==> config.mk <==
export PLATFORM = asap7
export DESIGN_NAME = wbm_cmd_master
export DESIGN_NICKNAME = d
export VERILOG_FILES = /design/src/rtl/wbm_cmd_master.sv
export SDC_FILE = /design/constraint.sdc
export NUM_CORES = 1
export LEC_CHECK = 0
export BUFFER_PORTS_ARGS = -buffer_cell BUFx2_ASAP7_75t_R
export CORE_MARGIN = 1.5
export CORE_UTILIZATION = 45
export CORNER = BC
export DETAILED_ROUTE_END_ITERATION = 6
export MAX_ROUTING_LAYER = M5
export PLACE_DENSITY = 0.77
export SLEW_MARGIN = 20
export SYNTH_ARGS = -nofsm -noshare
export SYNTH_HDL_FRONTEND = slang
export SYNTH_SLANG_ARGS = --single-unit
==> constraint.sdc <==
# times in ps, capacitances in fF
create_clock -name wb_clk_i -period 440 [get_ports wb_clk_i]
set_input_delay 22 -clock wb_clk_i [delete_from_list [all_inputs] [get_ports wb_clk_i]]
set_output_delay 22 -clock wb_clk_i [all_outputs]
set_load 0.5 [all_outputs]
==> src/rtl/wbm_cmd_master.sv <==
// Wishbone classic single-cycle master fed by a valid/ready command port and
// returning results on a valid/ready response port. Define WBM_TIMEOUT_EN to build the bus-timeout abort.
module wbm_cmd_master #(
   parameter int TIMEOUT_CYCLES = 255
) (
   input  logic        wb_clk_i,
   input  logic        wb_rst_ni,
   input  logic        cmd_valid_i,
   output logic        cmd_ready_o,
   input  logic        cmd_we_i,
   input  logic [31:0] cmd_adr_i,
   input  logic [31:0] cmd_dat_i,
   input  logic [3:0]  cmd_sel_i,
   output logic        rsp_valid_o,
   input  logic        rsp_ready_i,
   output logic [31:0] rsp_dat_o,
   output logic        rsp_err_o,
   output logic        wbm_cyc_o,
   output logic        wbm_stb_o,
   output logic        wbm_we_o,
   output logic [31:0] wbm_adr_o,
   output logic [31:0] wbm_dat_o,
   output logic [3:0]  wbm_sel_o,
   input  logic        wbm_ack_i,
   input  logic [31:0] wbm_dat_i
);

   // state | meaning
   // IDLE  | ready for a command, no bus cycle
   // BUS   | cyc/stb asserted, waiting for ack (or timeout)
   // RESP  | response held until consumer takes it
   typedef enum logic [1:0] {IDLE = 2'd0, BUS = 2'd1, RESP = 2'd2} state_t;

   state_t state_q, state_d;
   logic   accept;
   logic   bus_done;
   logic   timeout;

   if (TIMEOUT_CYCLES < 1 || TIMEOUT_CYCLES > 65535) begin : g_bad_timeout
      $error("TIMEOUT_CYCLES out of range 1..65535");
   end

   assign accept   = (state_q == IDLE) && cmd_valid_i;
   assign bus_done = (state_q == BUS) && (wbm_ack_i || timeout);

`ifdef WBM_TIMEOUT_EN
   localparam int CW = $clog2(TIMEOUT_CYCLES + 1);
   localparam logic [CW-1:0] TO_LAST = CW'(TIMEOUT_CYCLES - 1);

   logic [CW-1:0] to_cnt_q;
   logic          rsp_err_q;

   always_ff @(posedge wb_clk_i or negedge wb_rst_ni) begin
      if (!wb_rst_ni) begin
         to_cnt_q <= '0;
      end else if (accept) begin
         to_cnt_q <= '0;
      end else if (state_q == BUS && !wbm_ack_i) begin
         to_cnt_q <= to_cnt_q + 1'b1;
      end
   end

   // Ack at the terminal edge still counts as success.
   assign timeout = (state_q == BUS) && !wbm_ack_i && (to_cnt_q == TO_LAST);

   always_ff @(posedge wb_clk_i or negedge wb_rst_ni) begin
      if (!wb_rst_ni) begin
         rsp_err_q <= 1'b0;
      end else if (bus_done) begin
         rsp_err_q <= !wbm_ack_i;
      end
   end

   assign rsp_err_o = rsp_err_q;
`else
   assign timeout   = 1'b0;
   assign rsp_err_o = 1'b0;
`endif

   always_ff @(posedge wb_clk_i or negedge wb_rst_ni) begin
      if (!wb_rst_ni) state_q <= IDLE;
      else            state_q <= state_d;
   end

   always_comb begin
      state_d = state_q;
      case (state_q)
         IDLE:    if (cmd_valid_i) state_d = BUS;
         BUS:     if (wbm_ack_i || timeout) state_d = RESP;
         RESP:    if (rsp_ready_i) state_d = IDLE;
         default: state_d = IDLE;
      endcase
   end

   // Held low during reset so nothing is accepted before release.
   always_comb begin
      cmd_ready_o = (state_q == IDLE) && wb_rst_ni;
   end

   always_ff @(posedge wb_clk_i or negedge wb_rst_ni) begin
      if (!wb_rst_ni) begin
         wbm_cyc_o   <= 1'b0;
         wbm_stb_o   <= 1'b0;
         wbm_we_o    <= 1'b0;
         wbm_adr_o   <= '0;
         wbm_dat_o   <= '0;
         wbm_sel_o   <= '0;
         rsp_valid_o <= 1'b0;
         rsp_dat_o   <= '0;
      end else begin
         if (accept) begin
            wbm_cyc_o <= 1'b1;
            wbm_stb_o <= 1'b1;
            wbm_we_o  <= cmd_we_i;
            wbm_adr_o <= cmd_adr_i;
            wbm_dat_o <= cmd_dat_i;
            wbm_sel_o <= cmd_sel_i;
         end
         if (bus_done) begin
            wbm_cyc_o   <= 1'b0;
            wbm_stb_o   <= 1'b0;
            wbm_we_o    <= 1'b0;
            rsp_valid_o <= 1'b1;
            rsp_dat_o   <= (wbm_ack_i && !wbm_we_o) ? wbm_dat_i : 32'h0;
         end
         if (state_q == RESP && rsp_ready_i) begin
            rsp_valid_o <= 1'b0;
         end
      end
   end

endmodule

==> asap7_excerpts/config.mk <==
# Some lines of asap7/config.mk
# A value set with ?= is a default, which the design's own settings replace.
export DONT_USE_CELLS          = *x1p*_ASAP7* *xp*_ASAP7*
export DONT_USE_CELLS          += SDF* ICG*
export PLACE_DENSITY ?= 0.60
export MIN_ROUTING_LAYER       ?= M2
export MIN_CLK_ROUTING_LAYER   ?= M4
export MAX_ROUTING_LAYER       ?= M7
==> asap7_excerpts/tech.lef <==
# Some lines of asap7/lef/asap7_tech_1x_201209.lef
LAYER M1
  TYPE ROUTING ;
  DIRECTION VERTICAL ;
  PITCH 0.036 ;
  WIDTH 0.018 ;
END M1
LAYER M2
  TYPE ROUTING ;
  DIRECTION HORIZONTAL ;
  WIDTH 0.018 ;
  PITCH 0.045 0.036 ;
END M2
LAYER M3
  TYPE ROUTING ;
  DIRECTION VERTICAL ;
  PITCH 0.036 ;
  WIDTH 0.018 ;
END M3
LAYER M4
  TYPE ROUTING ;
  DIRECTION HORIZONTAL ;
  PITCH 0.048 ;
  WIDTH 0.024 ;
END M4
LAYER M5
  TYPE ROUTING ;
  DIRECTION VERTICAL ;
  PITCH 0.048 ;
  WIDTH 0.024 ;
END M5
LAYER M6
  TYPE ROUTING ;
  DIRECTION HORIZONTAL ;
  PITCH 0.064 ;
  WIDTH 0.032 ;
END M6
LAYER M7
  TYPE ROUTING ;
  DIRECTION VERTICAL ;
  PITCH 0.064 ;
  WIDTH 0.032 ;
  TYPE ROUTING ;
  DIRECTION VERTICAL ;
END M7
# Some lines of asap7/lef/asap7sc7p5t_28_R_1x_220121a.lef
SITE asap7sc7p5t
  CLASS CORE ;
  SIZE 0.054 BY 0.270 ;
END asap7sc7p5t
==> asap7_excerpts/setRC.tcl <==
# Some lines of asap7/setRC.tcl
# kohm/um and fF/um, for estimates until the routed wires are extracted.
set_layer_rc -layer M2 -resistance 4.62311E-02 -capacitance 1.84542E-01
set_layer_rc -layer M3 -resistance 3.63251E-02 -capacitance 1.53955E-01
set_layer_rc -layer M4 -resistance 2.03083E-02 -capacitance 1.89434E-01
set_layer_rc -layer M5 -resistance 1.93005E-02 -capacitance 1.71593E-01
set_layer_rc -layer M6 -resistance 1.18619E-02 -capacitance 1.76146E-01
set_layer_rc -layer M7 -resistance 1.25311E-02 -capacitance 1.47030E-01
set_wire_rc -signal -resistance 3.23151E-02 -capacitance 1.73323E-01
set_wire_rc -clock -resistance 5.13971E-02 -capacitance 1.44549E-01
==> asap7_excerpts/cells.lib <==
/* An excerpt, not the whole library; the values are those that the flow read. It holds, for a
   selection of cell families, the type with the most instances after synthesis. It also covers part
   of the worst setup path after layout. Delay tables are given for some arcs of that path, cut to
   the rows and columns near its slews and loads. Where several tables fit an arc's edges, the
   slowest sets its delay; tables that set no delay on this path are left out. Further tables are
   examples, with their first few index points only. Units and nominal conditions, the same in each
   file, are given once. Everything else is left out. */
/* asap7/lib/NLDM/asap7sc7p5t_AO_RVT_FF_nldm_211120.lib.gz */
library (asap7sc7p5t_AO_RVT_FF_nldm_211120) {
  delay_model : table_lookup;
  capacitive_load_unit (1,ff);
  leakage_power_unit : "1pW";
  time_unit : "1ps";
  voltage_unit : "1V";
  nom_temperature : 0;
  nom_voltage : 0.77;
  operating_conditions (PVT_0P77V_0C) {
    process : 1;
    temperature : 0;
    voltage : 0.77;
  }
  lu_table_template (delay_template_7x7_x1) {
    variable_1 : input_net_transition;
    variable_2 : total_output_net_capacitance;
  }
  cell (AO21x1_ASAP7_75t_R) {
    area : 0.08748;
    pin (Y) {
      direction : output;
      function : "(A1 * A2) + (B)";
      max_capacitance : 46.08;
      timing () {
        related_pin : "B";
        timing_sense : positive_unate;
        timing_type : combinational;
        when : "(!A1 * A2)";
        cell_rise (delay_template_7x7_x1) {
          index_1 ("5, 10, 20");
          index_2 ("0.72, 1.44");
          values ( \
            "10.343, 12.4777", \
            "11.8318, 13.9384", \
            "13.9533, 16.1035" \
          );
        }
      }
    }
    pin (A1) {
      direction : input;
      capacitance : 0.620008;
    }
    pin (A2) {
      direction : input;
      capacitance : 0.634173;
    }
    pin (B) {
      direction : input;
      capacitance : 0.634463;
    }
  }
}
/* asap7/lib/NLDM/asap7sc7p5t_INVBUF_RVT_FF_nldm_220122.lib.gz */
library (asap7sc7p5t_INVBUF_RVT_FF_nldm_211120) {
  lu_table_template (delay_template_7x7_x1) {
    variable_1 : input_net_transition;
    variable_2 : total_output_net_capacitance;
  }
  cell (BUFx6f_ASAP7_75t_R) {
    area : 0.1458;
    pin (Y) {
      direction : output;
      function : "A";
      max_capacitance : 184.32;
      timing () {
        related_pin : "A";
        timing_sense : positive_unate;
        timing_type : combinational;
        cell_fall (delay_template_7x7_x1) {
          index_1 ("40, 80, 160");
          index_2 ("46.08, 92.16");
          values ( \
            "39.6808, 57.9089", \
            "46.4456, 64.7215", \
            "55.8543, 74.0139" \
          );
        }
      }
    }
    pin (A) {
      direction : input;
      capacitance : 1.33316;
    }
  }
  cell (INVx1_ASAP7_75t_R) {
    area : 0.04374;
    leakage_power () {
      value : 32.6162;
    }
    pin (Y) {
      direction : output;
      function : "!A";
      max_capacitance : 46.08;
    }
    pin (A) {
      direction : input;
      capacitance : 0.683716;
    }
  }
}
/* asap7/lib/NLDM/asap7sc7p5t_SIMPLE_RVT_FF_nldm_211120.lib.gz */
library (asap7sc7p5t_SIMPLE_RVT_FF_nldm_250407) {
  lu_table_template (delay_template_7x7) {
    variable_1 : input_net_transition;
    variable_2 : total_output_net_capacitance;
  }
  power_lut_template (power_template_7x7) {
    variable_1 : input_transition_time;
    variable_2 : total_output_net_capacitance;
  }
  cell (AND3x4_ASAP7_75t_R) {
    area : 0.20412;
    pin (Y) {
      direction : output;
      function : "(A * B * C)";
      max_capacitance : 184.32;
      timing () {
        related_pin : "B";
        timing_sense : positive_unate;
        timing_type : combinational;
        cell_fall (delay_template_7x7) {
          index_1 ("40, 80");
          index_2 ("46.08, 92.16");
          values ( \
            "57.5152, 84.572", \
            "66.9632, 93.9898" \
          );
        }
      }
    }
    pin (A) {
      direction : input;
      capacitance : 1.08526;
    }
    pin (B) {
      direction : input;
      capacitance : 1.04071;
    }
    pin (C) {
      direction : input;
      capacitance : 1.07619;
    }
  }
  cell (NOR2x1_ASAP7_75t_R) {
    area : 0.08748;
    cell_leakage_power : 45.8729;
    leakage_power () {
      value : 45.8729;
    }
    pin (Y) {
      direction : output;
      function : "(!A * !B)";
      max_capacitance : 46.08;
      timing () {
        related_pin : "B";
        timing_sense : negative_unate;
        timing_type : combinational;
        cell_rise (delay_template_7x7) {
          index_1 ("40, 80");
          index_2 ("0.72, 1.44");
          values ( \
            "11.4874, 15.1058", \
            "14.5919, 19.3293" \
          );
        }
      }
      internal_power () {
        related_pin : "B";
        rise_power (power_template_7x7) {
          index_1 ("5, 10");
          index_2 ("0.72, 1.44");
          values ( \
            "0.582777, 0.596245", \
            "0.567803, 0.578972" \
          );
        }
      }
    }
    pin (A) {
      direction : input;
      capacitance : 1.08944;
    }
    pin (B) {
      direction : input;
      capacitance : 1.10419;
    }
  }
}
/* asap7/lib/NLDM/asap7sc7p5t_SEQ_RVT_FF_nldm_220123.lib */
library (asap7sc7p5t_SEQ_RVT_FF_nldm_220123) {
  lu_table_template (delay_template_7x7) {
    variable_1 : input_net_transition;
    variable_2 : total_output_net_capacitance;
  }
  power_lut_template (passive_power_template_7x1) {
    variable_1 : input_transition_time;
  }
  cell (DFFASRHQNx1_ASAP7_75t_R) {
    area : 0.37908;
    leakage_power () {
      value : 190.671;
    }
    pin (QN) {
      direction : output;
      function : "IQN";
      max_capacitance : 46.08;
      timing () {
        related_pin : "CLK";
        timing_sense : non_unate;
        timing_type : rising_edge;
        cell_fall (delay_template_7x7) {
          index_1 ("10, 20, 40");
          index_2 ("0.72, 1.44");
          values ( \
            "38.0546, 41.9779", \
            "40.8568, 44.7739", \
            "45.0069, 48.9207" \
          );
        }
      }
    }
    pin (CLK) {
      direction : input;
      capacitance : 0.503152;
      internal_power () {
        when : "(!D * !RESETN * !SETN * !QN)";
        rise_power (passive_power_template_7x1) {
          index_1 ("5, 10");
          values ( \
            "0.3345, 0.32966" \
          );
        }
      }
    }
    pin (D) {
      direction : input;
      capacitance : 0.623429;
    }
    pin (RESETN) {
      direction : input;
      capacitance : 0.802909;
    }
    pin (SETN) {
      direction : input;
      capacitance : 1.16446;
    }
    ff (IQN,IQNN) {
      clear : "!SETN";
      clocked_on : "CLK";
      next_state : "!D";
      preset : "!RESETN";
    }
  }
}
== Word level (Yosys, flattened, before mapping) ==
Index checks and enable logic that the tools add are counted.
Word-level totals
  bits of input ports: 106
  logic and storage cells: 34
  register bits after elaboration: 105
Cells by class
  mux-type cells: 11
  equal/unequal tests: 5
  reduce and logical (&&, ||, !) cells: 10
Operators by type and width (number)
  $mux 32: 1
  $mux 1: 6
  $mux 2: 3
  $ne 2x2->1 const B: 3
  $pmux 2 s3: 1
  $logic_and 1x1->1: 5
  $reduce_bool 2->1: 2
  $reduce_and 3->1: 1
  $eq 2x1->1 const B: 1
  $eq 2x2->1 const B: 1
  $logic_not 2->1: 1
  $logic_not 1->1: 1

== Longest topological paths before layout ==
  word-level depth: 4
  mapped depth: 6

== Worst setup path after synthesis ==
OpenSTA, ideal clock, no wires.
  path type: flip-flop to flip-flop
  from: register state_q[1]
  to: register wbm_adr_o[0]
  period minus slack after synthesis: 157.4 ps
  path buffers: 4
  path slack: 282.6 ps
  library setup time: 14.6 ps
  data required time: 425.4 ps
  cell stages (with the launch flop): 7
  data arrival time: 142.8 ps
  cells stage by stage: DFFASRHQNx1 -> BUFx4f -> AND3x2 -> BUFx12f -> BUFx12f -> BUFx6f -> AO21x2
Between the ends
  word-level cells in the longest chain between the ends: 2
RTL lines
  start, declared: RTL line 34  | state_t state_q, state_d;
  start signal, assigned: RTL line 82  | else state_q <= state_d;
  $logic_not 2->1: RTL line 43  | assign accept = (state_q == IDLE) && cmd_valid_i;
  $logic_and 1x1->1: RTL line 43
  end signal, assigned: RTL line 115  | wbm_adr_o <= cmd_adr_i;
  end, declared: RTL line 21  | output logic [31:0] wbm_adr_o,
No other way between the ends.
A chain may end at the register's enable or synchronous reset.

== Worst setup path after layout ==
  from: register state_q[0]
  to: register wbm_dat_o[12]
Between the ends
  word-level cells in the longest chain between the ends: 2
RTL lines
  $logic_not 2->1: RTL line 43
  $logic_and 1x1->1: RTL line 43
  end signal, assigned: RTL line 116  | wbm_dat_o <= cmd_dat_i;
  end, declared: RTL line 22  | output logic [31:0] wbm_dat_o,
No other way between the ends.

== Use of the excerpt's cells after synthesis ==
Cells by type
  DFFASRHQNx1: number 105, total area 39.803 um^2
  INVx1: number 105, total area 4.593 um^2
  NOR2x1: number 70, total area 6.124 um^2
  AO21x1: number 31, total area 2.712 um^2
  BUFx6f: number 10, total area 1.458 um^2
  other types (16): number 173, total area 16.563 um^2
  total: number 494, total area 71.252 um^2

== Cell delays on the worst setup path of the routed design ==
With extracted wires. A load is pins plus wire; the timer also models wire resistance, so a delay can differ from the table's value at that load.
Start of the path
  path type: flip-flop to flip-flop
  launch clock arrival: 48.6 ps
Arc by arc
  DFFASRHQNx1: timing arc CLK->QN, edge in and out rise->fall, wire delay to the input 0.0 ps, slew at the input 21.0 ps, load 0.70 fF, arc delay 41.0 ps
  BUFx3: timing arc A->Y, edge in and out fall->fall, wire delay to the input 0.0 ps, slew at the input 14.0 ps, load 35.93 fF, arc delay 38.2 ps
  AND3x4: timing arc B->Y, edge in and out fall->fall, wire delay to the input 6.2 ps, slew at the input 72.1 ps, load 62.71 fF, arc delay 53.6 ps
  BUFx6f: timing arc A->Y, edge in and out fall->fall, wire delay to the input 37.9 ps, slew at the input 144.5 ps, load 49.80 fF, arc delay 48.4 ps
  NOR2x1: timing arc B->Y, edge in and out fall->rise, wire delay to the input 19.1 ps, slew at the input 78.1 ps, load 0.73 fF, arc delay 14.5 ps
  AO21x1: timing arc B->Y, edge in and out rise->rise, wire delay to the input 0.1 ps, slew at the input 19.4 ps, load 1.13 fF, arc delay 15.0 ps
At the end point
  data arrival time: 322.8 ps
  data required time: 476.4 ps
  path slack: 153.6 ps

==> metrics.txt <==
run status complete, but fails checks; violated checks negative hold slack; post-synth top area share 0.559; GRT Util Overall 0.117; commonest non-fill, non-tap cell in the layout BUFx2; # nets final 1037; Die Width 15.6 µm; Max Cap Viol 0; synthesized area per cell 0.144 µm²; vias per cell 5.82; sequential share of the synthesized area 0.559; Placement Cell Area 90.7 µm²; Final Cycle Share 0.651; Top Ports 212; Final Hold Viols 2; Hold WS -0.463 ps; M3 usage 0.172; CTS tree done; worst path required time 476 ps; M4 Track Usage GR 0.0402; M4 WL post-DR 253 µm; final setup vio count 0; skew final 3.22 ps; Slew HR 0.421; warnings from Yosys 1; row count 46; GRT busiest layer M2; Area contributors post-synth DFFASRHQNx1, NOR2x1, INVx1; worst r2r src state_q[0]; clock-pin slew on the worst setup and hold paths 21 ps; r2r worst-path depth 5; LEAKAGE 0.0472 µW; pin count of the biggest net entering global routing 63; Core ar. 156 µm²; Setup Crit Path Kind flip-flop to flip-flop; synthesis-stage register bit count 105; Die Area 243 µm²; Max Buffers Root-to-Sink 2; vias 5988; M2 wire length 626 µm; Netlist cell types 21; VDD IR max 0.00487 V; FMAX 3490 MHz; worst-path fanout max 62; most frequent cells in the layout BUFx2, INVx1, DFFASRHQNx1, TIEHIx1, NOR2x1; worst slew pin tran 185 ps; final design area excluding fillers 103 µm²; M2 Use GR 0.192; share of cells above drive strength 1 0.513; H-tree lvl count 3; setup bufs post-CTS 0; Iter 0 DRT Violations 116; Wirelength per Cell 1.77 µm; area leader, netlist DFFASRHQNx1; Final ANT Viol Nets 0; CP Launch Point state_q[0]; Crit. End Element flip-flop; DRC 0; CP arrival 323 ps; fin crit period 286 ps; M3 wire length 822 µm; number of port buffers 210; cells after synthesis 494; post-layout util 0.661; min-delay worst type primary input to asynchronous set/reset pin; die height 15.6 µm; Antenna Cells 0; Initial Utilization 0.458; setup_tns 0 ps; reg2reg end wbm_dat_o[12]; gr ovfl total 0; clock tree sinks 105; first drt pass iteration count 4; cts bufs inserted 9; Slew Limit Fails 0; reg-to-reg setup timing slack 154 ps; CP max stage cell AND3x4; vias in the first global route 5833; Cell Pwr Density 18100 nW/µm²; hpwl dp 1280 µm; Worst Setup Slack, final 154 ps; Final GP Congestion 0.618; pre-CTS setup slack 180 ps; Clock Tree Root BUFx4; final wirelength 1820 µm; first-pass GRT wire length 2850 µm; crit path cell chain BUFx3 -> AND3x4 -> BUFx6f -> NOR2x1 -> AO21x1; Critical Path Max Stage Delay 54 ps; Area Growth Syn to Fin 44.4%; synthesized area 71.3 µm²; RSZ-0062 raised after global routing no; CP Launch Type flip-flop; later-pin clock latency in the skew report 49 ps
## what timing repair did
action	in CTS	in global routing
hold buffers	140	0
setup endpoints to repair	0	0
hold endpoints to repair	72	0
resized for setup	0	0
## through the flow
stage	power (µW)	cells	hold WS (ps)
6_report	1870	1028	-0.463
5_1_grt	1940	1028	0.416
4_1_cts	1860	1028	0.397
3_5_place_dp	1620	872	36.9
3_3_place_gp	1610	872	36.9
2_1_floorplan	1380	598	5.10
## critical path, delay by kind of cell, from the launching register on
kind | cells | cell delay, ps
AO/OA/AOI/OAI | 1 | 15
flip-flops | 1 | 41
AND/OR/NAND/NOR | 2 | 68
buffers and inverters | 2 | 87
## power breakdown
| part | leakage, µW | total, µW | switching (µW) | internal [µW] |
|---|---|---|---|---|
| Combinational | 0.0333 | 897 | 387 | 510 |
| Clock | 0.00161 | 219 | 115 | 104 |
| Sequential | 0.0122 | 749 | 125 | 624 |
| Total | 0.0472 | 1870 | 627 | 1240 |
## final cells by class
cell class | instances | area, µm²
Fill cell | 751 | 52.7
Sequential cell | 105 | 39.8
Timing Repair Buffer | 354 | 25.9
Multi-Input combinational cell | 250 | 23.3
Tie cell | 106 | 4.64
Inverter | 105 | 4.59
Tap cell | 92 | 2.68
Clock buffer | 13 | 1.74
Clock inverter | 3 | 0.233
## flip-flops by register name, indices dropped and copies added, names as in the netlist
signal and cells:
rsp_dat_o 32, rsp_valid_o 1, state_q 2, wbm_adr_o 32
wbm_dat_o 32, wbm_sel_o 4, wbm_stb_o 1, wbm_we_o 1
## worst max path at each step
stage                    endpoint  cells past startpoint
finish              wbm_dat_o[12]                      5
detailed placement  rsp_dat_o[20]                      3
CTS                 rsp_dat_o[21]                      3
global placement    rsp_dat_o[23]                      3
floorplan            wbm_adr_o[0]                      6
global route        wbm_dat_o[10]                      5
## cell usage after synthesis (all sizes together)
master     instances
INV              105
BUF               32
AOI21              1
OAI21              2
TIEHI              1
AO22               2
TIELO              1
OA21              34
DFFASRHQN        105
NOR2              70
OR3               33
AND3               2
NAND2              1
AND2              34
AO21              71
## metal layers
metal / part of all wire / vias up
M7: 0 / -
M6: 0 / 0
M5: 0.066 / 0
M4: 0.14 / 105
M3: 0.45 / 495
M2: 0.34 / 3127
M1: - / 2261
## cells by family after synthesis
group,after synthesis,synth area share
and+or+nand+nor,140,0.173
other,2,0.00123
DFF,105,0.559
AOI/OAI and AO/OA,110,0.153
buffers and inverters,137,0.115
No activity file was read; power rests on OpenSTA's default activity.
